<file path="config.mk">
export PLATFORM = asap7
export DESIGN_NAME = alu_result_stage
export DESIGN_NICKNAME = d
export VERILOG_FILES = /design/src/rtl/alu_pkg.sv /design/src/rtl/result_fifo2.sv /design/src/rtl/alu_result_stage.sv
export SDC_FILE = /design/constraint.sdc
export NUM_CORES = 1
export LEC_CHECK = 0
export BUFFER_PORTS_ARGS = -buffer_cell BUFx2_ASAP7_75t_R
export CAP_MARGIN = 15
export CORE_MARGIN = 0.75
export CORE_UTILIZATION = 40
export CORNER = BC
export DETAILED_ROUTE_END_ITERATION = 7
export GPL_TIMING_DRIVEN = 0
export SKIP_CTS_REPAIR_TIMING = 1
export SYNTH_ARGS = -nofsm -noshare
export SYNTH_HDL_FRONTEND = slang
export SYNTH_HIERARCHICAL = 1
export SYNTH_MINIMUM_KEEP_SIZE = 0
export SYNTH_SLANG_ARGS = --single-unit
</file>
<file path="constraint.sdc">
# times in ps, capacitances in fF
create_clock -name input_CLK -period 190 [get_ports input_CLK]
set_input_delay 9.5 -clock input_CLK [delete_from_list [all_inputs] [get_ports input_CLK]]
set_output_delay 9.5 -clock input_CLK [all_outputs]
set_load 1 [all_outputs]
</file>
<file path="src/rtl/alu_pkg.sv">
// Shared types for the ALU result stage: data width, branch condition codes
// and the buffered result entry.
package alu_pkg;

    localparam int DATA_WIDTH = 16;

    typedef enum logic [2:0] {
        BR_NEVER  = 3'b000,
        BR_ALWAYS = 3'b001,
        BR_Z      = 3'b010,
        BR_NZ     = 3'b011,
        BR_N      = 3'b100,
        BR_NN     = 3'b101,
        BR_C      = 3'b110,
        BR_NC     = 3'b111
    } br_cond_t;

    typedef struct packed {
        logic [DATA_WIDTH-1:0] result;
        logic                  z;
        logic                  n;
        logic                  c;
    } result_entry_t;

endpackage

</file>
<file path="src/rtl/result_fifo2.sv">
// Two-entry in-order buffer of ALU result entries with a valid/ready
// handshake on both sides and a registered head result.
module result_fifo2
    import alu_pkg::*;
(
    input  logic                  clk,
    input  logic                  rst,
    input  logic                  wr_valid,
    output logic                  wr_ready,
    input  result_entry_t         wr_entry,
    output logic                  rd_valid,
    input  logic                  rd_ready,
    output logic [DATA_WIDTH-1:0] rd_result
);

    result_entry_t         mem_q [2];
    logic [1:0]            count_q;
    logic                  head_q;
    logic                  tail_q;
    logic                  run_q;
    logic [DATA_WIDTH-1:0] out_q;
    logic [DATA_WIDTH-1:0] next_out;
    logic                  push;
    logic                  pop;

    // run_q keeps the input side closed for the whole reset and one cycle past it
    assign wr_ready  = run_q && (count_q != 2'd2);
    assign rd_valid  = (count_q != 2'd0);
    assign rd_result = out_q;

    assign push = wr_valid && wr_ready;
    assign pop  = rd_valid && rd_ready;

    // The head result is registered so it holds its last value once the buffer drains
    always_comb begin
        next_out = out_q;
        if (pop) begin
            if (count_q == 2'd2) begin
                next_out = mem_q[~head_q].result;
            end else if (push) begin
                next_out = wr_entry.result;
            end
        end else if (count_q == 2'd0 && push) begin
            next_out = wr_entry.result;
        end
    end

    always_ff @(posedge clk) begin
        if (!rst && push) begin
            mem_q[tail_q] <= wr_entry;
        end
    end

    always_ff @(posedge clk) begin
        if (rst) begin
            count_q <= 2'd0;
            head_q  <= 1'b0;
            tail_q  <= 1'b0;
            run_q   <= 1'b0;
            out_q   <= '0;
        end else begin
            run_q <= 1'b1;
            out_q <= next_out;
            if (push) begin
                tail_q <= ~tail_q;
            end
            if (pop) begin
                head_q <= ~head_q;
            end
            case ({push, pop})
                2'b10:   count_q <= count_q + 2'd1;
                2'b01:   count_q <= count_q - 2'd1;
                default: count_q <= count_q;
            endcase
        end
    end

endmodule

</file>
<file path="src/rtl/alu_result_stage.sv">
// ALU result stage: buffers results through a 2-deep FIFO, keeps the
// architectural Z/N/C flag register and evaluates branch conditions on it.
module alu_result_stage #(
    parameter int DATA_WIDTH = 16
) (
    input  logic                  input_CLK,
    input  logic                  input_Reset,
    input  logic [DATA_WIDTH-1:0] input_ALU,
    input  logic                  input_Zero,
    input  logic                  input_Negative,
    input  logic                  input_Carry,
    input  logic                  input_Valid,
    output logic                  output_Ready,
    input  logic                  input_FlagWrite,
    output logic [DATA_WIDTH-1:0] output_ALUOut,
    output logic                  output_Valid,
    input  logic                  input_Ready,
    output logic                  output_Zero,
    output logic                  output_Negative,
    output logic                  output_Carry,
    input  logic [2:0]            input_BranchCond,
    output logic                  output_BranchTaken
);

    import alu_pkg::*;

    result_entry_t entry;
    logic          push;
    logic          flag_z_q;
    logic          flag_n_q;
    logic          flag_c_q;
    logic          taken;

    assign entry.result = input_ALU;
    assign entry.z      = input_Zero;
    assign entry.n      = input_Negative;
    assign entry.c      = input_Carry;

    result_fifo2 u_fifo (
        .clk       (input_CLK),
        .rst       (input_Reset),
        .wr_valid  (input_Valid),
        .wr_ready  (output_Ready),
        .wr_entry  (entry),
        .rd_valid  (output_Valid),
        .rd_ready  (input_Ready),
        .rd_result (output_ALUOut)
    );

    assign push = input_Valid && output_Ready;

    always_ff @(posedge input_CLK) begin
        if (input_Reset) begin
            flag_z_q <= 1'b0;
            flag_n_q <= 1'b0;
            flag_c_q <= 1'b0;
        end else if (push && input_FlagWrite) begin
            flag_z_q <= input_Zero;
            flag_n_q <= input_Negative;
            flag_c_q <= input_Carry;
        end
    end

    assign output_Zero     = flag_z_q;
    assign output_Negative = flag_n_q;
    assign output_Carry    = flag_c_q;

    // Unknown condition codes fall through to the default and never branch
    always_comb begin
        taken = 1'b0;
        case (input_BranchCond)
            BR_NEVER:  taken = 1'b0;
            BR_ALWAYS: taken = 1'b1;
            BR_Z:      taken = flag_z_q;
            BR_NZ:     taken = !flag_z_q;
            BR_N:      taken = flag_n_q;
            BR_NN:     taken = !flag_n_q;
            BR_C:      taken = flag_c_q;
            BR_NC:     taken = !flag_c_q;
            default:   taken = 1'b0;
        endcase
    end

    assign output_BranchTaken = taken;

endmodule

</file>
# Word level (Yosys, flattened, before mapping)
# Memories as Yosys holds them, arrays and structs flattened.
# Index checks and enable logic that the tools add are counted.
[totals] ff_bits=24 latchBits=0 ramBits=38 rom_bits=0 input_bits=27 word_cells=50 memories=1
[op_classes] addsub=2 n_mul=0 div_mod_pow=0 n_lt_le_gt_ge=0 n_eq_ne=12 shift=0 n_mux=9 bitwise=2 reduce_logical=16
[mem_list] memory="u_fifo.mem_q" words=2 width=19 read_ports=1 rd_ports_with_merged_regs=0 wr=1 line="result_fifo2.sv:16" rtl="result_entry_t mem_q [2];"
[op_table] operator="$mux 16" count=4
[op_table] operator="$eq 3x3->1 const B" count=4
[op_table] operator="$pmux 1 s8" count=1
[op_table] operator="$eq 3x2->1 const B" count=2
[op_table] operator="$logic_and 1x1->1" count=6
[op_table] operator="$reduce_bool 2->1" count=3
[op_table] operator="$eq 2x2->1 const B" count=2
[op_table] operator="$logic_not 1->1" count=4
[op_table] operator="$pmux 2 s2" count=1
[op_table] operator="$eq 3x1->1 const B" count=1
[op_table] operator="$logic_not 3->1" count=1
[op_table] operator="$mux 1" count=3
[op_table] operator="$ne 3x3->1 const B" count=1
[op_table] operator="$add 2x1->2 const B" count=1
[op_table] operator="$eq 2x1->1 const B" count=1
[op_table] operator="$logic_not 2->1" count=1
[op_table] operator="$ne 2x2->1 const B" count=1
[op_table] operator="$not 1->1" count=2
[op_table] operator="$reduce_and 2->1" count=1
[op_table] operator="$sub 2x1->2 const B" count=1

# Longest topological paths before layout
# Gate-level depths: netlist of run 1.
[logic_depth] word_depth=6 depth_mapped=6

# By module
# The synthesis of run 1 kept the hierarchy.
[by_module_without_submodules] mod="result_fifo2" n_inst=1 cells_per_inst=262 area_per_inst_um2=36.027 seq_area_each_um2=15.455
[by_module_without_submodules] mod="alu_result_stage" n_inst=1 cells_per_inst=22 area_per_inst_um2=2.872 seq_area_each_um2=0.875

==> impl_metrics.json, run 1 <==
{
  "relSlewSlack_pct": 84.07,
  "worst_setup_path_start_kind": "register",
  "grt_pass1_wl_um": 1246,
  "finalHoldViolCount": 0,
  "ys_ff_latch": 56,
  "diodes": 0,
  "design.die.area_um2": 129.1,
  "cts_sinks": 56,
  "ys.warnings.count": 33,
  "fillCellCount": 522,
  "crit_chain": "NAND2x2, OA211x2, OA221x2, BUFx2",
  "cts_tree": "done",
  "htree_levels": 2,
  "post-place-ws_ps": 19.04,
  "cts.reportedPaths.clkPinSlew_ps": 36,
  "cp.required_ps": 181,
  "dieWidth_um": 11.36,
  "drc": 0,
  "port_buffers": 48,
  "hold_class": "in -> reg",
  "rows": 36,
  "drt_first_pass_iters": 3,
  "clk_latency_ps": 44,
  "fmaxAchievable_mhz": 5500,
  "synthCells": 284,
  "core_area_um2": 95.53,
  "vias_per_cell": 6.350,
  "setup_slack_ps": 8.173,
  "grt_pass1_vias": 2606,
  "synth_cell_types": 28,
  "syn_area_um2": 38.90,
  "powerDensity_nw_per_um2": 25700,
  "arrival_ps": 172,
  "fin_crit_sh_pct": 95.70,
  "end_kind": "output port",
  "overflow": 0,
  "start_util_pct": 40.72,
  "cts_buffers": 5,
  "p_leak_nw": 28.86,
  "finalWeightedCongestion": 0.5358,
  "grt_max_degree": 18,
  "finalCriticalPeriod_ps": 181.8,
  "utilization_pct": 50.38,
  "syn2layout_area_growth_pct": 23.73,
  "grtUsageTotal_pct": 7.695,
  "dp_hpwl_um": 551,
  "cts_root_buffer": "BUFx2",
  "fin_setup_tns_ps": 0,
  "fin_worst_skew_ps": 4.699,
  "num_vias": 2813,
  "ys_seq_area_share_pct": 41.98,
  "clock_path_buffers": 2,
  "rsz0062_at_grt": "no",
  "finalSetupViolations": 0,
  "wire_per_inst_um": 1.754,
  "crit_family": "flip-flops",
  "drv_cap": 0,
  "final_nets": 397,
  "drive_gt1_share_pct": 38.81,
  "final_antenna_net_count": 0,
  "peakVddDrop_uv": 7002,
  "crit_buf_inv": 1,
  "tightest_slew_ps": 50.98,
  "critPathKind": "reg -> out",
  "drt_wl_total_um": 777,
  "syn_nets": 311,
  "critPathSlowestCell": "DFFHQNx2",
  "critPathMaxFanout": 3,
  "slowest_delay_ps": 53,
  "drv_slew": 0,
  "status": "finished, final reports clean",
  "die_y_um": 11.36,
  "synth.avg_cell_area_um2": 0.1370,
  "drt-initial-drc-count": 64,
  "pin_count": 49
}
[layout by cell type (no fill, tap or decap), drive strengths merged]
cell	instances
AND2	21
AND3	35
AND4	1
AO21	19
AO32	16
AOI21	34
AOI211	16
BUF	104
DFFHQN	56
INV	43
NAND2	7
NAND3	2
NOR2	4
OA211	6
OA221	1
OAI21	2
OR3	3
XNOR2	1
[cells in the mapped netlist]
library cell,count,area [um^2]
AND2x2,20,1.750
AND2x4,1,0.1458
AND3x1,34,2.974
AND3x2,1,0.1021
AND4x1,1,0.1021
AO21x1,18,1.575
AO21x2,1,0.1021
AO32x1,16,1.866
AOI211x1,16,2.799
AOI21x1,34,3.966
BUFx12f,3,0.7873
BUFx2,5,0.3645
BUFx3,5,0.4374
BUFx4f,1,0.1166
BUFx6f,3,0.4374
DFFHQNx1,56,16.33
INVx1,39,1.706
INVx2,4,0.2333
NAND2x1,4,0.3499
NAND2x2,3,0.4374
NAND3x1,2,0.3208
NOR2x1,3,0.2624
NOR2x2,1,0.1458
OA211x2,6,0.6998
OA221x2,1,0.2333
OAI21x1,2,0.2333
OR3x1,3,0.2624
XNOR2x2,1,0.1604
[routing by layer]
layer	up-vias	routed length, um	track usage [%]
M6	0	0	0
M7	-	0	0
M3	141	355	14.10
M4	35	58	2.109
M1	1155	-	-
M2	1482	338	19.34
M5	0	25	2.089
[where the power goes]
part / switching, mW / internal, mW / total (mW)
registers: 0.0596 / 0.572 / 0.631
clock network: 0.150 / 0.190 / 0.339
logic: 0.112 / 0.154 / 0.266
total: 0.322 / 0.915 / 1.24
[cell type report]
cell class / count / area (um^2) / share of cell area, %
Multi-Input combinational cell: 168 / 18.49 / 38.41
Sequential cell: 56 / 16.34 / 33.96
Timing Repair Buffer: 79 / 5.759 / 11.97
Buffer: 17 / 2.143 / 4.453
Tap cell: 72 / 2.100 / 4.362
Inverter: 43 / 1.939 / 4.029
Clock buffer: 8 / 1.356 / 2.817
[flip-flops by register name, indices dropped and copies added (netlist names)]
name,flops
u_fifo/mem_q,32
u_fifo/rd_result,16
u_fifo/count_q,2
output_Carry,1
output_Negative,1
output_Zero,1
u_fifo/head_q,1
u_fifo/run_q,1
u_fifo/tail_q,1
[per-stage QoR]
stage / hold WS, ps / power (mW) / cells / instance area, um^2
after floorplan: 4.269 / 0.8481 / 284 / 38.90
after global placement: 22.50 / 0.8993 / 404 / 44.50
after detailed placement: 22.13 / 0.9008 / 404 / 44.50
after CTS: -27.65 / 1.230 / 412 / 45.85
after global routing: 0.8482 / 1.273 / 443 / 48.13
final: 2.335 / 1.237 / 443 / 48.13
[path summary, 6_finish.rpt]
kind                            from                  end  slack, ps  cells after the start
setup / recovery        output_Carry   output_BranchTaken          8                      4
hold / removal           input_Ready    u_fifo/count_q[1]          2                      5
setup reg to reg   u_fifo/count_q[0]  u_fifo/mem_q[1][16]         16                      6
hold reg to reg   u_fifo/mem_q[1][9]   u_fifo/mem_q[1][9]         37                      1
[cells by family (layout without fill, tap and decap cells)]
group | Yosys count | count (layout) | synth area share, %
AOI/OAI and AO/OA | 94 | 94 | 29.50
buffers and inverters | 60 | 147 | 10.49
and+or+nand+nor | 73 | 73 | 17.62
DFF | 56 | 56 | 41.98
xor gates and xnor gates | 1 | 1 | 0.4123
[tightest hold or removal path, stage by stage]
cell and delay [ps]:
BUFx2 10, BUFx2 16, INVx1 11, OAI21x1 7, AOI21x1 6
(Power assumes the default switching activity.)
==> run 2, diff against run 1 <==
--- a/config.mk
+++ b/config.mk
@@ -6,12 +6,13 @@
 export NUM_CORES = 1
 export LEC_CHECK = 0
 export BUFFER_PORTS_ARGS = -buffer_cell BUFx2_ASAP7_75t_R
-export CAP_MARGIN = 15
+export CAP_MARGIN = 0
 export CORE_MARGIN = 0.75
 export CORE_UTILIZATION = 40
 export CORNER = BC
 export DETAILED_ROUTE_END_ITERATION = 7
 export GPL_TIMING_DRIVEN = 0
+export REMOVE_ABC_BUFFERS = 1
 export SKIP_CTS_REPAIR_TIMING = 1
 export SYNTH_ARGS = -nofsm -noshare
 export SYNTH_HDL_FRONTEND = slang
==> constraint.sdc (replaced) <==
# times in ps, capacitances in fF
create_clock -name input_CLK -period 150 [get_ports input_CLK]
set_input_delay 7.5 -clock input_CLK [delete_from_list [all_inputs] [get_ports input_CLK]]
set_output_delay 7.5 -clock input_CLK [all_outputs]
set_load 1 [all_outputs]
==> impl_metrics.json, run 2 (same netlist as run 1, synthesis figures left out) <==
{
  "status": "complete, but fails checks",
  "violations": "negative setup slack",
  "p_int_mw": 1.075,
  "largest_register_ffs": 32,
  "diodes": 0,
  "peakVddDrop_uv": 8754,
  "finalHoldViolCount": 0,
  "rsz0062_at_grt": "yes",
  "regArea_um2": 16.37,
  "layout_commonest_cell": "BUFx2",
  "drive_gt1_share_pct": 42.22,
  "fin_worst_skew_ps": 4.630,
  "clock_path_buffers": 2,
  "hold_ws_ps": 3.178,
  "worst_setup_path_start_kind": "register",
  "drc": 0,
  "fmaxAchievable_mhz": 5751,
  "syn2layout_area_growth_pct": 25.98,
  "rows": 36,
  "dp_hpwl_um": 450.8,
  "end_kind": "output port",
  "cts_tree": "done",
  "multi_input_area_um2": 19.22,
  "fillCellCount": 498,
  "swShare_pct": 27.03,
  "pin_count": 49,
  "arrival_ps": 166,
  "overflow": 0,
  "vias_per_cell": 6.395,
  "p_switching_mw": 0.3983,
  "design_area_um2": 49.00,
  "finalSetupViolations": 53,
  "powerDensity_nw_per_um2": 30070,
  "critPathMaxFanout": 2,
  "critPathKind": "reg -> out",
  "place_area_um2": 42.35,
  "tightest_slew_ps": 94.19,
  "final_nets": 405,
  "cts_sinks": 56,
  "port_buffers": 48,
  "layout.cells.non_filler": 451,
  "relSlewSlack_pct": 70.57,
  "drt-initial-drc-count": 56,
  "grt_pass1_vias": 2423,
  "cp.required_ps": 143,
  "drv_slew": 0,
  "p_seq_share_pct": 54.3,
  "grt_pass1_wl_um": 1111,
  "finalWeightedCongestion": 0.5295,
  "setup_slack_ps": -23.88,
  "finalCriticalPeriod_ps": 173.9,
  "pwr-share-comb_pct": 23.2,
  "fin_crit_sh_pct": 115.9,
  "core_area_um2": 95.53,
  "wire_per_inst_um": 1.763,
  "dieWidth_um": 11.36,
  "placedCellCount": 387,
  "grt_max_degree": 36,
  "grtUsageTotal_pct": 6.849,
  "htree_levels": 2,
  "start_util_pct": 40.72,
  "final_cell_mix": "BUFx2 (78), DFFHQNx1 (53), INVx1 (36)",
  "die_y_um": 11.36,
  "final_antenna_net_count": 0,
  "cts.reportedPaths.clkPinSlew_ps": 36,
  "hold_class": "in -> reg",
  "p_leak_nw": 30.30,
  "drv_cap": 0,
  "design.die.area_um2": 129.1,
  "clk_latency_ps": 43,
  "drt_first_pass_iters": 4,
  "drt_wl_total_um": 795,
  "cts_root_buffer": "BUFx2",
  "regMostFlops": "u_fifo/mem_q",
  "num_vias": 2884,
  "clkPwrFrac_pct": 22.5,
  "cts_buffers": 5
}
run 2: power groups by stage:
stage	registers, mW	logic, mW	clock network [mW]
2_1_floorplan	0.816	0.236	0
3_3_place_gp	0.821	0.295	0
3_5_place_dp	0.823	0.297	0
4_1_cts	0.801	0.298	0.335
5_1_grt	0.807	0.359	0.349
6_report	0.800	0.343	0.331
run 2: critical path, stage by stage (launching register included):
cell      delay [ps]
DFFHQNx1          49
NAND2x2            9
OA211x2           27
OA221x2           26
BUFx3             13
run 2: path summary, 6_finish.rpt:
| kind | start | endpoint | slack [ps] | cells after the start |
|---|---|---|---|---|
| setup / recovery | output_Carry | output_BranchTaken | -24 | 4 |
| hold / removal | input_ALU[0] | u_fifo/mem_q[1][3] | 3 | 5 |
| setup reg to reg | u_fifo/count_q[1] | u_fifo/rd_result[3] | -19 | 5 |
| hold reg to reg | u_fifo/mem_q[1][17] | u_fifo/mem_q[1][17] | 36 | 1 |
run 2: through the flow:
stage / power, mW / util [%] / worst slack [ps] / setup TNS (ps)
after CTS: 1.434 / 45.33 / -62.86 / -2855
final: 1.474 / 51.30 / -23.88 / -821.5
after global placement: 1.116 / 44.34 / -64.13 / -2702
after detailed placement: 1.120 / 44.34 / -63.88 / -2724
after floorplan: 1.051 / - / -37.23 / -1433
after global routing: 1.515 / 51.30 / -29.23 / -1062
run 2: per-layer routing:
| layer | up-vias | track usage (%) | share of wire [%] | routed length, um |
|---|---|---|---|---|
| M7 | - | 0 | 0 | 0 |
| M6 | 0 | 0 | 0 | 0 |
| M5 | 0 | 1.857 | 2.8 | 22 |
| M4 | 35 | 1.950 | 6.0 | 48 |
| M3 | 120 | 13.00 | 48 | 384 |
| M2 | 1552 | 16.61 | 43 | 339 |
| M1 | 1177 | - | - | - |
run 2: cell type report:
type                    count  share of cell area [%]
multi-input cells         171                   39.21
flip-flops and latches     56                   33.41
repair buffers            101                   17.05
well taps                  72                   4.284
inverters                  43                   4.106
clock buffers               8                   1.934
==> run 3, diff against run 2 <==
--- a/config.mk
+++ b/config.mk
@@ -13,6 +13,7 @@
 export DETAILED_ROUTE_END_ITERATION = 7
 export GPL_TIMING_DRIVEN = 0
 export REMOVE_ABC_BUFFERS = 1
+export SETUP_SLACK_MARGIN = 50.0
 export SKIP_CTS_REPAIR_TIMING = 1
 export SYNTH_ARGS = -nofsm -noshare
 export SYNTH_HDL_FRONTEND = slang
==> impl_metrics.json, run 3 (same netlist as run 1, synthesis figures left out) <==
{
  "pin_count": 49,
  "grt_max_degree": 36,
  "p_leak_nw": 32.48,
  "finalHoldViolCount": 0,
  "syn2layout_area_growth_pct": 30.25,
  "drv_slew": 0,
  "status": "complete, but fails checks",
  "htree_levels": 2,
  "fmaxAchievable_mhz": 5748,
  "rows": 36,
  "grtUsagem3_pct": 13.00,
  "busiest_layer": "M2",
  "fin_worst_skew_ps": 4.352,
  "arrival_ps": 166,
  "crit_buf_inv": 1,
  "place_area_um2": 42.35,
  "fin_crit_sh_pct": 116.0,
  "final_antenna_net_count": 0,
  "cts.reportedPaths.clkPinSlew_ps": 37,
  "power_mw": 1.495,
  "post-place-ws_ps": -63.88,
  "drv_cap": 0,
  "end_kind": "output port",
  "rsz0062_at_grt": "yes",
  "utilization_pct": 53.04,
  "relSlewSlack_pct": 79.77,
  "layout.cells.non_filler": 467,
  "powerDensity_nw_per_um2": 29520,
  "fin_setup_tns_ps": -811.1,
  "worst_setup_path_start_kind": "register",
  "regMostFlops": "u_fifo/mem_q",
  "m2_usage_pct": 16.61,
  "clk_latency_ps": 43,
  "layout_commonest_cell": "BUFx2",
  "drt-initial-drc-count": 43,
  "port_buffers": 48,
  "finalCriticalPeriod_ps": 174.0,
  "dp_hpwl_um": 450.8,
  "finalSetupViolations": 53,
  "hold_class": "in -> reg",
  "critPathMaxFanout": 2,
  "die_y_um": 11.36,
  "finalWeightedCongestion": 0.5295,
  "drt_first_pass_iters": 3,
  "grtUsageTotal_pct": 6.849,
  "final_nets": 421,
  "setup_slack_ps": -23.97,
  "peakVddDrop_uv": 8792,
  "crit_chain": "NAND2x2, OA211x2, OA221x2, BUFx3",
  "drive_gt1_share_pct": 44.81,
  "wire_per_inst_um": 1.756,
  "cts_root_buffer": "BUFx2",
  "placedCellCount": 387,
  "grt_pass1_wl_um": 1111,
  "final_cell_mix": "BUFx2 (61), DFFHQNx1 (53), BUFx3 (51)",
  "tightest_slew_ps": 64.74,
  "design_area_um2": 50.67,
  "diodes": 0,
  "start_util_pct": 40.72,
  "drc": 0,
  "violations": "negative setup slack",
  "critPathKind": "reg -> out",
  "hold_ws_ps": 2.694,
  "overflow": 0,
  "core_area_um2": 95.53,
  "cts_sinks": 56,
  "num_vias": 2995,
  "cts_buffers": 5,
  "design.die.area_um2": 129.1,
  "vias_per_cell": 6.413,
  "grt_pass1_vias": 2423,
  "cp.required_ps": 143,
  "m4_usage_pct": 1.950,
  "largest_register_ffs": 32,
  "slowest_delay_ps": 49,
  "drt_wl_total_um": 820,
  "crit_family": "compound AO/OA/AOI/OAI gates",
  "clock_path_buffers": 2,
  "cts_tree": "done",
  "dieWidth_um": 11.36,
  "critPathSlowestCell": "DFFHQNx1"
}
==> run 3: changes by cell type in the layout (fill, tap and decap cells not counted) <==
cell	before	now
BUFx3	18	51
INVx1	36	35
INVx2	5	6
BUFx2	78	61
==> run 3: worst min-delay path: cells and delay by family <==
kind	cells	cell delay, ps
AO/OA/AOI/OAI	1	6
buffers and inverters	3	30
AND/OR/NAND/NOR	1	18
==> run 3: metal layers <==
layer	vias up	wire, um	share of wire, %
M6	0	0	0
M3	160	401	49
M4	35	60	7.3
M5	0	25	3.0
M2	1591	333	41
M7	-	0	0
M1	1209	-	-
==> run 3: area by class of cell <==
type	count	area [um^2]
Clock buffer	8	0.9477
Fill cell	494	44.86
Inverter	43	2.027
Multi-Input combinational cell	171	19.22
Sequential cell	56	16.37
Tap cell	72	2.100
Timing Repair Buffer	117	10.00
==> run 3: report_power, final <==
| group | internal, mW | switching (mW) |
|---|---|---|
| Clock | 0.153 | 0.178 |
| Combinational | 0.216 | 0.150 |
| Sequential | 0.724 | 0.0747 |
==> run 3: final timing paths <==
kind	cells after the start	endpoint	slack (ps)	from
max reg2reg	5	u_fifo/rd_result[9]	-19	u_fifo/count_q[1]
min	5	u_fifo/mem_q[1][3]	3	input_ALU[0]
max	4	output_BranchTaken	-24	output_Carry
min reg2reg	1	u_fifo/mem_q[1][17]	36	u_fifo/mem_q[1][17]
